--- src/rtl/rc4_encryptor.sv ---
// RC4 encryption engine: builds S over an external 256x8 RAM, runs KSA with a 24-bit key,
// then XORs the PRGA keystream with plaintext ROM bytes and writes ciphertext RAM.
module rc4_encryptor #(
    parameter int MSG_LEN = 32,
    parameter int ADDR_W  = 8
) (
    input  logic              clk,
    input  logic              reset_n,
    input  logic              start,
    input  logic [23:0]       secret_key,
    output logic [7:0]        s_addr,
    output logic [7:0]        s_wdata,
    output logic              s_wren,
    input  logic [7:0]        s_q,
    output logic [ADDR_W-1:0] pt_addr,
    input  logic [7:0]        pt_q,
    output logic [ADDR_W-1:0] ct_addr,
    output logic [7:0]        ct_data,
    output logic              ct_wren,
    output logic              busy,
    output logic              done
);

    localparam logic [ADDR_W:0] K_LAST = (ADDR_W + 1)'(MSG_LEN - 1);

    typedef enum logic [4:0] {
        IDLE,
        INIT,
        K_RD_I, K_WAIT_I, K_CALC, K_RD_J, K_WAIT_J, K_WR_I, K_WR_J,
        P_RD_I, P_WAIT_I, P_CALC_J, P_RD_J, P_WAIT_J, P_WR_I, P_WR_J,
        P_RD_F, P_WAIT_F, P_XOR
    } state_t;

    state_t          state;
    logic [23:0]     key;
    logic [7:0]      i;
    logic [7:0]      j;
    logic [ADDR_W:0] k;
    logic [1:0]      kmod;
    logic [7:0]      si;
    logic [7:0]      sj;
    logic [7:0]      key_byte;

    always_comb begin
        key_byte = key[23:16];
        case (kmod)
            2'd1:    key_byte = key[15:8];
            2'd2:    key_byte = key[7:0];
            default: key_byte = key[23:16];
        endcase
    end

    always_ff @(posedge clk or negedge reset_n) begin
        if (!reset_n) begin
            state   <= IDLE;
            key     <= '0;
            i       <= '0;
            j       <= '0;
            k       <= '0;
            kmod    <= '0;
            si      <= '0;
            sj      <= '0;
            s_addr  <= '0;
            s_wdata <= '0;
            s_wren  <= 1'b0;
            pt_addr <= '0;
            ct_addr <= '0;
            ct_data <= '0;
            ct_wren <= 1'b0;
            busy    <= 1'b0;
            done    <= 1'b0;
        end else begin
            s_wren  <= 1'b0;
            ct_wren <= 1'b0;
            done    <= 1'b0;
            case (state)
                IDLE: begin
                    // done still high means the run just ended: a held start waits one cycle
                    if (start && !done) begin
                        key   <= secret_key;
                        i     <= '0;
                        j     <= '0;
                        kmod  <= '0;
                        busy  <= 1'b1;
                        state <= INIT;
                    end
                end
                INIT: begin
                    s_addr  <= i;
                    s_wdata <= i;
                    s_wren  <= 1'b1;
                    i       <= i + 8'd1;
                    if (i == 8'hFF) begin
                        j     <= '0;
                        state <= K_RD_I;
                    end
                end
                K_RD_I: begin
                    s_addr <= i;
                    state  <= K_WAIT_I;
                end
                K_WAIT_I: state <= K_CALC;
                K_CALC: begin
                    si    <= s_q;
                    j     <= j + s_q + key_byte;
                    state <= K_RD_J;
                end
                K_RD_J: begin
                    s_addr <= j;
                    state  <= K_WAIT_J;
                end
                K_WAIT_J: state <= K_WR_I;
                K_WR_I: begin
                    s_addr  <= i;
                    s_wdata <= s_q;
                    s_wren  <= 1'b1;
                    state   <= K_WR_J;
                end
                K_WR_J: begin
                    s_addr  <= j;
                    s_wdata <= si;
                    s_wren  <= 1'b1;
                    i       <= i + 8'd1;
                    kmod    <= (kmod == 2'd2) ? 2'd0 : kmod + 2'd1;
                    if (i == 8'hFF) begin
                        j     <= '0;
                        k     <= '0;
                        state <= P_RD_I;
                    end else begin
                        state <= K_RD_I;
                    end
                end
                P_RD_I: begin
                    i      <= i + 8'd1;
                    s_addr <= i + 8'd1;
                    state  <= P_WAIT_I;
                end
                P_WAIT_I: state <= P_CALC_J;
                P_CALC_J: begin
                    si    <= s_q;
                    j     <= j + s_q;
                    state <= P_RD_J;
                end
                P_RD_J: begin
                    s_addr <= j;
                    state  <= P_WAIT_J;
                end
                P_WAIT_J: state <= P_WR_I;
                P_WR_I: begin
                    sj      <= s_q;
                    s_addr  <= i;
                    s_wdata <= s_q;
                    s_wren  <= 1'b1;
                    state   <= P_WR_J;
                end
                P_WR_J: begin
                    s_addr  <= j;
                    s_wdata <= si;
                    s_wren  <= 1'b1;
                    state   <= P_RD_F;
                end
                P_RD_F: begin
                    s_addr  <= si + sj;
                    pt_addr <= k[ADDR_W-1:0];
                    state   <= P_WAIT_F;
                end
                P_WAIT_F: state <= P_XOR;
                P_XOR: begin
                    ct_addr <= k[ADDR_W-1:0];
                    ct_data <= s_q ^ pt_q;
                    ct_wren <= 1'b1;
                    k       <= k + 1'b1;
                    if (k == K_LAST) begin
                        done  <= 1'b1;
                        busy  <= 1'b0;
                        state <= IDLE;
                    end else begin
                        state <= P_RD_I;
                    end
                end
                default: state <= IDLE;
            endcase
        end
    end

endmodule

--- config.mk ---
export PLATFORM = ihp-sg13g2
export DESIGN_NAME = rc4_encryptor
export DESIGN_NICKNAME = d
export VERILOG_FILES = /design/src/rtl/rc4_encryptor.sv
export SDC_FILE = /design/constraint.sdc
export NUM_CORES = 1
export LEC_CHECK = 0
export CAP_MARGIN = 10
export CORE_UTILIZATION = 27
export DETAILED_ROUTE_END_ITERATION = 12
export DONT_BUFFER_PORTS = 1
export GPL_ROUTABILITY_DRIVEN = 0
export RECOVER_POWER = 25
export SYNTH_ARGS = -nofsm -noshare
export SYNTH_HDL_FRONTEND = slang
export SYNTH_SLANG_ARGS = --single-unit
--- constraint.sdc ---
create_clock -name clk -period 4.85 [get_ports clk]
set_input_delay 0 -clock clk [delete_from_list [all_inputs] [get_ports clk]]
set_output_delay 0 -clock clk [all_outputs]
set_load 0.005 [all_outputs]
==> flow_metrics.py, run 1 <==
metrics = {
    "worst_hold_path": {
        "hp-class": "in2reg",
        "whs_path_depth": 4,
    },
    "sta": {
        "max_freq_mhz": 497,
        "setup_tns_ps": 0,
        "setup_viol": 0,
        "hold_viol": 0,
        "tightestPinTransition_ps": 567,
        "drv_fanout": 1,
        "rsz0062_at_grt": "no",
        "finClkSkew_ps": 17.9,
        "drv_slew": 0,
        "fin_crit_sh_pct": 41.5,
        "min_period_ps": 2010,
        "relSlewSlack_pct": 77.4,
    },
    "job": {
        "maxCapViolCount": 0,
    },
    "synthesis": {
        "synth_nets": 785,
        "ys_seq_area_share_pct": 46.2,
        "ys_seq_elements": 116,
        "avgSynthCellArea_um2": 16.6,
        "synth_top_area_share_pct": 46.2,
        "yosys_warnings": 1,
        "synthCells": 742,
        "synthDistinctLibCells": 32,
        "synth_area_leaders": "dfrbpq_1 46%, mux2_1 11%, o21ai_1 5.3%",
        "synthesis.area_um2": 12300,
        "yosysTopAreaCell": "dfrbpq_1",
    },
    "route": {
        "final_antenna_net_count": 0,
        "wl_metal4_um": 475,
        "drt-total-wl_mm": 26.3,
        "drcViolationCount": 0,
        "vias": 5469,
        "dr.max_layer_used": "Metal5",
        "drt_iter0_drc": 269,
        "drt-wirelength-per-cell_um": 31.2,
        "wl_metal3_mm": 12.6,
        "viasPerCell": 6.50,
        "wl_metal2_mm": 13.1,
        "first_pass_iters": 4,
    },
    "layout": {
        "largest_register_ffs": 24,
        "finalInstanceArea_um2": 14400,
        "final_net_count": 875,
        "regMostFlops": "key",
        "drive_gt1_share_pct": 6.06,
        "num_antenna_cells": 0,
        "post-route-util_pct": 32.0,
        "syn2layout_area_growth_pct": 17.3,
        "layout_common_cells": "116 x dfrbpq_1, 72 x mux2_1, 72 x o21ai_1",
        "top_regs": "key x24, k x9",
        "fillers": 2903,
        "final_common_cell": "dfrbpq_1",
    },
    "global_route": {
        "antenna_found_initial": 1,
        "track_usage_pct": 5.48,
        "grt_pass1_vias": 5492,
        "grt_start_max_net_pins": 117,
        "grt_pass1_wl_mm": 38.6,
        "grt-ovfl-total": 0,
    },
    "critical_path": {
        "rr_worst_depth": 11,
        "crit_cells": 11,
        "crit_type": "reg2reg",
        "crit_path_top_delay_cell": "dfrbpq_1",
        "cp_top_family": "simple AND/OR/NAND/NOR gates",
        "crit_path_max_incr_delay_ps": 240,
        "critPathMaxFanout": 7,
        "cp_num_buf_inv": 1,
        "worstPathCellList": "buf_1, mux2_1, mux2_1, a22oi_1, a221oi_1, or3_1, a22oi_1, o21ai_1, xnor2_1, and4_1, or4_1",
        "critPathArrivalTime_ps": 2260,
        "cp.required_ps": 5100,
        "cp-end-kind": "flop",
        "critPathLaunchType": "flop",
    },
    "die": {
        "tap_cells": 0,
        "top_level_ports": 87,
        "core_um2": 45100,
        "fp.dieArea_um2": 61800,
        "rows": 56,
        "die_h_um": 249,
        "dieWidth_um": 249,
        "start_util_pct": 27.3,
    },
    "pwr": {
        "p_leak_nw": 2020,
        "powerDensity_nw_per_um2": 331,
        "peakVddDrop_mv": 3.76,
    },
    "placement": {
        "numPortBuffers": 0,
        "dp_hpwl_mm": 17.6,
        "placed_area_um2": 11900,
    },
    "clock_network": {
        "cts_resized": 0,
        "cts_tree": "built",
        "clk_pin_slew_worst_paths_ps": 20,
        "root_buffer": "buf_8",
        "cts_buffer_depth": 3,
        "cts.htree.levels": 5,
        "cts_setup_buffers": 0,
        "worstSkewPairLatency_ps": 380,
        "clock_sinks": 116,
        "cts_buffers": 49,
    },
    "status": {
        "outcome": "complete, but fails checks",
        "violations": "fanout limit",
    },
}
## synthesized netlist by cell type, drive strengths merged
cell      n
a21o     18
a21oi    48
a221oi   15
a22oi    27
and2     14
and3      4
and4      5
buf      69
dfrbpq  116
inv      30
mux2     72
nand2    62
nand2b   20
nand3    20
nand3b    3
nand4     4
nor2     55
nor2b    11
nor3     12
nor4      5
o21ai    72
or2       5
or3       2
or4       2
xnor2    40
xor2     11
## logic make-up after synthesis
kind of cell	Yosys count	synth area share [%]
mux	72	10.6
xor+xnor	51	6.01
compound gates	180	14.8
simple gates	224	15.5
buf+inv	99	6.82
flops	116	46.2
## layout make-up
| class | count | area [um2] | area share, % |
|---|---|---|---|
| Clock buffer | 49 | 1500 | 10.4 |
| Sequential cell | 116 | 5680 | 39.3 |
| Inverter | 30 | 163 | 1.13 |
| Clock inverter | 12 | 65.3 | 0.452 |
| Timing Repair Buffer | 108 | 1240 | 8.57 |
| Multi-Input combinational cell | 527 | 5790 | 40.1 |
## worst register-to-register path, stage delays in order, from the launching register on
cell	delay, ps
dfrbpq_1	240
buf_1	200
mux2_1	200
mux2_1	150
a22oi_1	120
a221oi_1	70
or3_1	180
a22oi_1	120
o21ai_1	130
xnor2_1	150
and4_1	130
or4_1	190
## where the power goes
part / internal [mW] / switching, mW
logic: 0.685 / 0.785
registers: 1.74 / 0.185
clock network: 0.984 / 0.396
total: 3.41 / 1.37
## path summary, 6_finish.rpt
check / start / end / slack [ps]
setup reg to reg: kmod[1]$_DFFE_PN0P_ / j[6]$_DFFE_PN0P_ / 2840
setup / recovery: kmod[1]$_DFFE_PN0P_ / j[6]$_DFFE_PN0P_ / 2840
min in group asynchronous: reset_n / pt_addr[3]$_DFFE_PN0P_ / 410
hold / removal: s_q[0] / j[1]$_DFFE_PN0P_ / 30
max in group asynchronous: reset_n / key[18]$_DFFE_PN0P_ / 3650
hold reg to reg: ct_data[7]$_DFFE_PN0P_ / ct_data[7]$_DFFE_PN0P_ / 290
## metrics by stage
stage	cells	hold WS (ps)	setup slack, ps	total power [mW]
2_1_floorplan	742	97.0	3110	3.08
3_3_place_gp	710	132	2920	3.31
3_5_place_dp	710	132	2860	3.34
4_1_cts	821	5.87	1790	4.80
5_1_grt	842	46.2	2710	5.04
6_report	842	29.0	2840	4.78
## per-layer routing
metal / up-vias / GRT usage, %
Metal1: 2848 / -
Metal2: 2511 / 12.6
Metal3: 104 / 9.55
Metal4: 6 / 0.0564
Metal5: - / 0
## what timing repair did
| item | in CTS | in global routing |
|---|---|---|
| endpoints found under the hold margin | 175 | 0 |
| hold buffers | 50 | 0 |
| setup endpoints to repair | 0 | 0 |
(Power assumes the default switching activity.)
==> run 2: changes to the inputs <==
clock period = 2.1 ns   (was 4.85 ns; I/O delays follow)
==> run 2 against run 1 <==
Against the previous run:
- the run ends with capacitance limit, fanout limit unresolved
- first-iteration DRC count increased by 18%
- total power increased by 130%
- final cell count decreased by 1.3%
- die area unchanged
- critical path type unchanged
==> flow_metrics.py, run 2 (synthesis gave the netlist of run 1 again) <==
metrics = {
    "global_route": {
        "grt_pass1_vias": 5498,
        "grt_pass1_wl_mm": 39.1,
        "grt-ovfl-total": 0,
        "antenna_found_initial": 1,
        "track_usage_pct": 5.54,
        "grt_start_max_net_pins": 117,
    },
    "critical_path": {
        "cp_top_family": "simple AND/OR/NAND/NOR gates",
        "crit_type": "reg2reg",
        "critPathLaunchType": "flop",
        "critPathArrivalTime_ps": 2170,
        "critPathMaxFanout": 8,
        "cp_num_buf_inv": 1,
        "crit_path_top_delay_cell": "mux2_1",
        "cp-end-kind": "flop",
        "crit_path_max_incr_delay_ps": 210,
        "worstPathCellList": "buf_1, mux2_1, mux2_1, a22oi_1, a221oi_1, or3_1, a22oi_1, o21ai_1, xnor2_1, and4_1, or4_1",
        "cp.required_ps": 2340,
    },
    "layout": {
        "num_antenna_cells": 0,
        "syn2layout_area_growth_pct": 16.5,
        "instances_no_fill": 831,
        "final_common_cell": "dfrbpq_1",
        "regMostFlops": "key",
        "drive_gt1_share_pct": 6.50,
        "post-route-util_pct": 31.8,
        "top_regs": "key x24, k x9",
        "layout_common_cells": "116 x dfrbpq_1, 72 x mux2_1, 72 x o21ai_1",
        "largest_register_ffs": 24,
        "final_net_count": 864,
    },
    "pwr": {
        "sw_frac_of_total_pct": 28.7,
        "powerDensity_nw_per_um2": 771,
        "internal-power_mw": 7.88,
        "peakVddDrop_mv": 15.6,
        "p_comb_share_pct": 30.9,
        "p_sw_mw": 3.17,
        "power_frac_clock_pct": 28.9,
        "seq_power_share_pct": 40.3,
        "p_leak_nw": 2030,
    },
    "die": {
        "fp.dieArea_um2": 61800,
        "tap_cells": 0,
        "core_um2": 45100,
        "start_util_pct": 27.3,
        "die_h_um": 249,
        "dieWidth_um": 249,
        "top_level_ports": 87,
        "rows": 56,
    },
    "clock_network": {
        "holdBufCountCts": 45,
        "cts_resized": 0,
        "cts_buffer_depth": 3,
        "root_buffer": "buf_8",
        "cts_tree": "built",
        "cts_buffers": 49,
        "worstSkewPairLatency_ps": 370,
        "clk_pin_slew_worst_paths_ps": 20,
        "clock_sinks": 116,
        "cts.htree.levels": 5,
        "cts_setup_buffers": 0,
    },
    "route": {
        "drcViolationCount": 0,
        "first_pass_iters": 5,
        "viasPerCell": 6.55,
        "drt-wirelength-per-cell_um": 31.1,
        "drt_iter0_drc": 318,
        "drt-total-wl_mm": 25.8,
        "vias": 5440,
        "final_antenna_net_count": 0,
    },
    "sta": {
        "drv_slew": 0,
        "tightestPinTransition_ps": 1280,
        "min_period_ps": 1930,
        "hold_viol": 0,
        "drv_fanout": 3,
        "finClkSkew_ps": 13.7,
        "setup_viol": 0,
        "setup_tns_ps": 0,
        "max_freq_mhz": 519,
        "rsz0062_at_grt": "no",
        "relSlewSlack_pct": 48.8,
        "hold_slack_ps": 19.7,
        "fin_crit_sh_pct": 91.7,
    },
    "placement": {
        "dp_hpwl_mm": 18.0,
        "numPortBuffers": 0,
        "dp_cells": 722,
    },
    "status": {
        "outcome": "complete, but fails checks",
        "violations": "capacitance limit, fanout limit",
    },
    "job": {
        "maxCapViolCount": 1,
    },
    "worst_hold_path": {
        "hp-class": "in2reg",
    },
}
## run 2: cell type report
| cell class | instances | area, um2 |
|---|---|---|
| fillers | 2884 | 30800 |
| multi-input cells | 527 | 5790 |
| flip-flops and latches | 116 | 5680 |
| clock buffers | 49 | 1500 |
| repair buffers | 97 | 1140 |
| inverters | 30 | 163 |
| clock inverters | 12 | 65.3 |
## run 2: per-stage QoR
stage	total power, mW	setup slack [ps]	area (um2)
floorplan	7.12	357	12300
global placement	7.69	241	12000
detailed placement	7.77	191	12000
CTS	11.1	168	14300
global route	11.7	44.9	14300
finish	11.1	173	14300
## run 2: per-layer routing
layer   wire [um]  up-vias  track usage (%)
Metal1          -     2820                -
Metal2      13000     2521             13.0
Metal3      12300       97             9.48
Metal4        575        2                0
Metal5         14        -                0
## run 2: path summary, 6_finish.rpt
kind                                             start                      to  slack, ps  depth (start not counted)
worst min register to register  ct_data[3]$_DFFE_PN0P_  ct_data[3]$_DFFE_PN0P_        290                          2
worst max register to register     kmod[1]$_DFFE_PN0P_        j[6]$_DFFE_PN0P_        170                         11
max in group asynchronous                      reset_n    state[3]$_DFFE_PN0P_        740                          2
worst max-delay path               kmod[1]$_DFFE_PN0P_        j[6]$_DFFE_PN0P_        170                         11
worst min-delay path                            s_q[0]        j[1]$_DFFE_PN0P_         20                          4
min in group asynchronous                      reset_n      key[8]$_DFFE_PN0P_        800                          1
## run 2: worst reg2reg max path: cells and delay by family (launching register included)
kind | cells | stage delay [ps]
AOI/OAI and AO/OA | 4 | 430
buffers and inverters | 1 | 180
DFF | 1 | 170
muxes | 2 | 370
and+or+nand+nor | 3 | 490
xor gates and xnor gates | 1 | 150
## run 2: power groups by stage
stage                     clock [mW]  combinational (mW)  sequential [mW]
after detailed placement           0                3.28             4.49
after floorplan                    0                2.88             4.24
after CTS                       3.24                3.36             4.47
final                           3.19                3.41             4.45
after global placement             0                3.22             4.48
after global routing            3.36                3.79             4.54
==> run 3: changes to the inputs <==
GPL_TIMING_DRIVEN = 0   (was default)
==> run 3 against run 2 <==
Against the previous run:
- the run ends with fanout limit unresolved
- register-to-register slack lost 70 ps
- clock skew up 1.2 ps
- clock power about the same
- routed wire length grew 6.8%
- global-route usage is 0.31 points higher
- critical endpoint unchanged
==> flow_metrics.py, run 3 (synthesis gave the netlist of run 1 again) <==
metrics = {
    "status": {
        "outcome": "complete, but fails checks",
        "violations": "fanout limit",
    },
    "layout": {
        "largest_register_ffs": 24,
        "num_antenna_cells": 0,
        "finalInstanceArea_um2": 15000,
        "post-route-util_pct": 33.3,
        "drive_gt1_share_pct": 9.30,
        "regMostFlops": "key",
        "layout_common_cells": "115 x dfrbpq_1, 84 x buf_1, 72 x mux2_1, 72 x o21ai_1, 62 x nand2_1",
        "fillers": 2880,
        "top_regs": "key x24, k x9",
        "final_net_count": 925,
        "syn2layout_area_growth_pct": 21.9,
        "final_common_cell": "dfrbpq_1",
    },
    "sta": {
        "relSlewSlack_pct": 63.3,
        "drv_slew": 0,
        "fin_crit_sh_pct": 95.1,
        "drv_fanout": 3,
        "max_freq_mhz": 501,
        "hold_slack_ps": 35.6,
        "hold_viol": 0,
        "min_period_ps": 2000,
        "finClkSkew_ps": 14.9,
        "tightestPinTransition_ps": 919,
        "setup_viol": 0,
    },
    "pwr": {
        "powerDensity_nw_per_um2": 760,
        "seq_power_share_pct": 38.2,
        "power_frac_clock_pct": 28.0,
        "p_comb_share_pct": 33.8,
        "p_leak_nw": 1990,
        "p_sw_mw": 3.31,
        "peakVddDrop_mv": 10.3,
        "sw_frac_of_total_pct": 29.0,
        "internal-power_mw": 8.09,
    },
    "die": {
        "rows": 56,
        "dieWidth_um": 249,
        "fp.dieArea_um2": 61800,
        "die_h_um": 249,
        "start_util_pct": 27.3,
        "tap_cells": 0,
        "core_um2": 45100,
        "top_level_ports": 87,
    },
    "critical_path": {
        "critPathArrivalTime_ps": 2240,
        "r2r_end": "j[6]$_DFFE_PN0P_",
        "cp-end-kind": "flop",
        "r2r_start": "j[0]$_DFFE_PN0P_",
        "critPathLaunchType": "flop",
        "cp.required_ps": 2350,
        "critPathMaxFanout": 8,
        "rr_worst_depth": 13,
        "r2r_slack_ps": 100,
        "crit_type": "reg2reg",
    },
    "route": {
        "viasPerCell": 6.40,
        "drcViolationCount": 0,
        "first_pass_iters": 5,
        "drt-total-wl_mm": 27.6,
        "drt_iter0_drc": 353,
        "drt-wirelength-per-cell_um": 30.9,
        "vias": 5705,
        "final_antenna_net_count": 0,
    },
    "clock_network": {
        "clk_pin_slew_worst_paths_ps": 30,
        "root_buffer": "buf_8",
        "cts_tree": "built",
        "cts.htree.levels": 5,
        "cts_buffers": 49,
        "clock_sinks": 116,
        "worstSkewPairLatency_ps": 380,
        "cts_buffer_depth": 3,
    },
    "global_route": {
        "grt_pass1_vias": 5677,
        "grt-ovfl-total": 0,
        "antenna_found_initial": 0,
        "grt_pass1_wl_mm": 40.9,
        "track_usage_pct": 5.85,
        "grt_start_max_net_pins": 117,
    },
    "worst_hold_path": {
        "whs_path_depth": 5,
        "hp-class": "in2reg",
        "min_from": "s_q[7]",
        "hold_path_end": "j[7]$_DFFE_PN0P_",
    },
    "job": {
        "maxCapViolCount": 0,
    },
    "placement": {
        "placed_area_um2": 12600,
        "numPortBuffers": 0,
        "dp_hpwl_mm": 19.6,
    },
}
## run 3: cell count changes in the layout (fill, tap and decap cells not counted), moves of 2 or more
cell           change
buf_1             +37
buf_2             +13
buf_4              +7
buf_16             +3
buf_8              +3
dlygate4sd3_1      -2
## run 3: power groups by stage
| stage | logic (mW) | registers (mW) | clock network (mW) |
|---|---|---|---|
| after detailed placement | 3.62 | 4.39 | 0 |
| after global routing | 4.28 | 4.42 | 3.37 |
| after global placement | 3.45 | 4.38 | 0 |
| final | 3.86 | 4.35 | 3.19 |
| after floorplan | 2.88 | 4.24 | 0 |
| after CTS | 3.74 | 4.37 | 3.24 |
## run 3: worst max path at each step
stage	slack, ps	end	start
after floorplan	360	j[6]$_DFFE_PN0P_	kmod[1]$_DFFE_PN0P_
after global placement	180	j[6]$_DFFE_PN0P_	j[0]$_DFFE_PN0P_
after detailed placement	-70	j[6]$_DFFE_PN0P_	j[0]$_DFFE_PN0P_
after CTS	2	j[6]$_DFFE_PN0P_	j[0]$_DFFE_PN0P_
after global routing	-8	j[6]$_DFFE_PN0P_	i[0]$_DFFE_PN0P_
final	100	j[6]$_DFFE_PN0P_	j[0]$_DFFE_PN0P_
## run 3: per-layer routing
layer,up-vias,global-route usage [%],wire length [um]
Metal5,-,0,0
Metal4,0,0.0986,942
Metal3,122,10.0,13000
Metal2,2635,13.6,13700
Metal1,2948,-,-
## run 3: per-stage QoR
step | total power [mW] | cells | setup TNS (ps) | setup WS, ps
CTS | 11.4 | 886 | 0 | 2.37
finish | 11.4 | 892 | 0 | 103
global route | 12.1 | 892 | -7.68 | -7.68
floorplan | 7.12 | 742 | 0 | 357
detailed placement | 8.01 | 776 | -67.0 | -67.0
global placement | 7.83 | 742 | 0 | 182
## run 3: what timing repair did
item                                   in CTS  in global routing
endpoints found under the hold margin     167                 92
hold buffers                               43                  4
setup endpoints to repair                   1                 12
setup buffers                               6                  1
resized for setup                           0                 13
pin swaps                                   4                 10
## run 3: final cells by class
class / count / area [um2] / share of cell area [%]
Multi-Input combinational cell: 527 / 5800 / 38.6
Clock inverter: 12 / 65.3 / 0.435
Timing Repair Buffer: 89 / 1120 / 7.43
Sequential cell: 116 / 5680 / 37.9
Clock buffer: 49 / 1500 / 10.0
Buffer: 69 / 682 / 4.54
Inverter: 30 / 163 / 1.09
## run 3: critical path, cell delays in order, from the launching register on
cell      delay (ps)
dfrbpq_2         200
buf_16            70
buf_4            100
nand3_1          150
a221oi_1         200
buf_2            130
nor2b_2           50
mux2_1           150
or3_1            150
a22oi_1          110
o21ai_1          120
xnor2_1          150
and4_1           110
or4_1            190
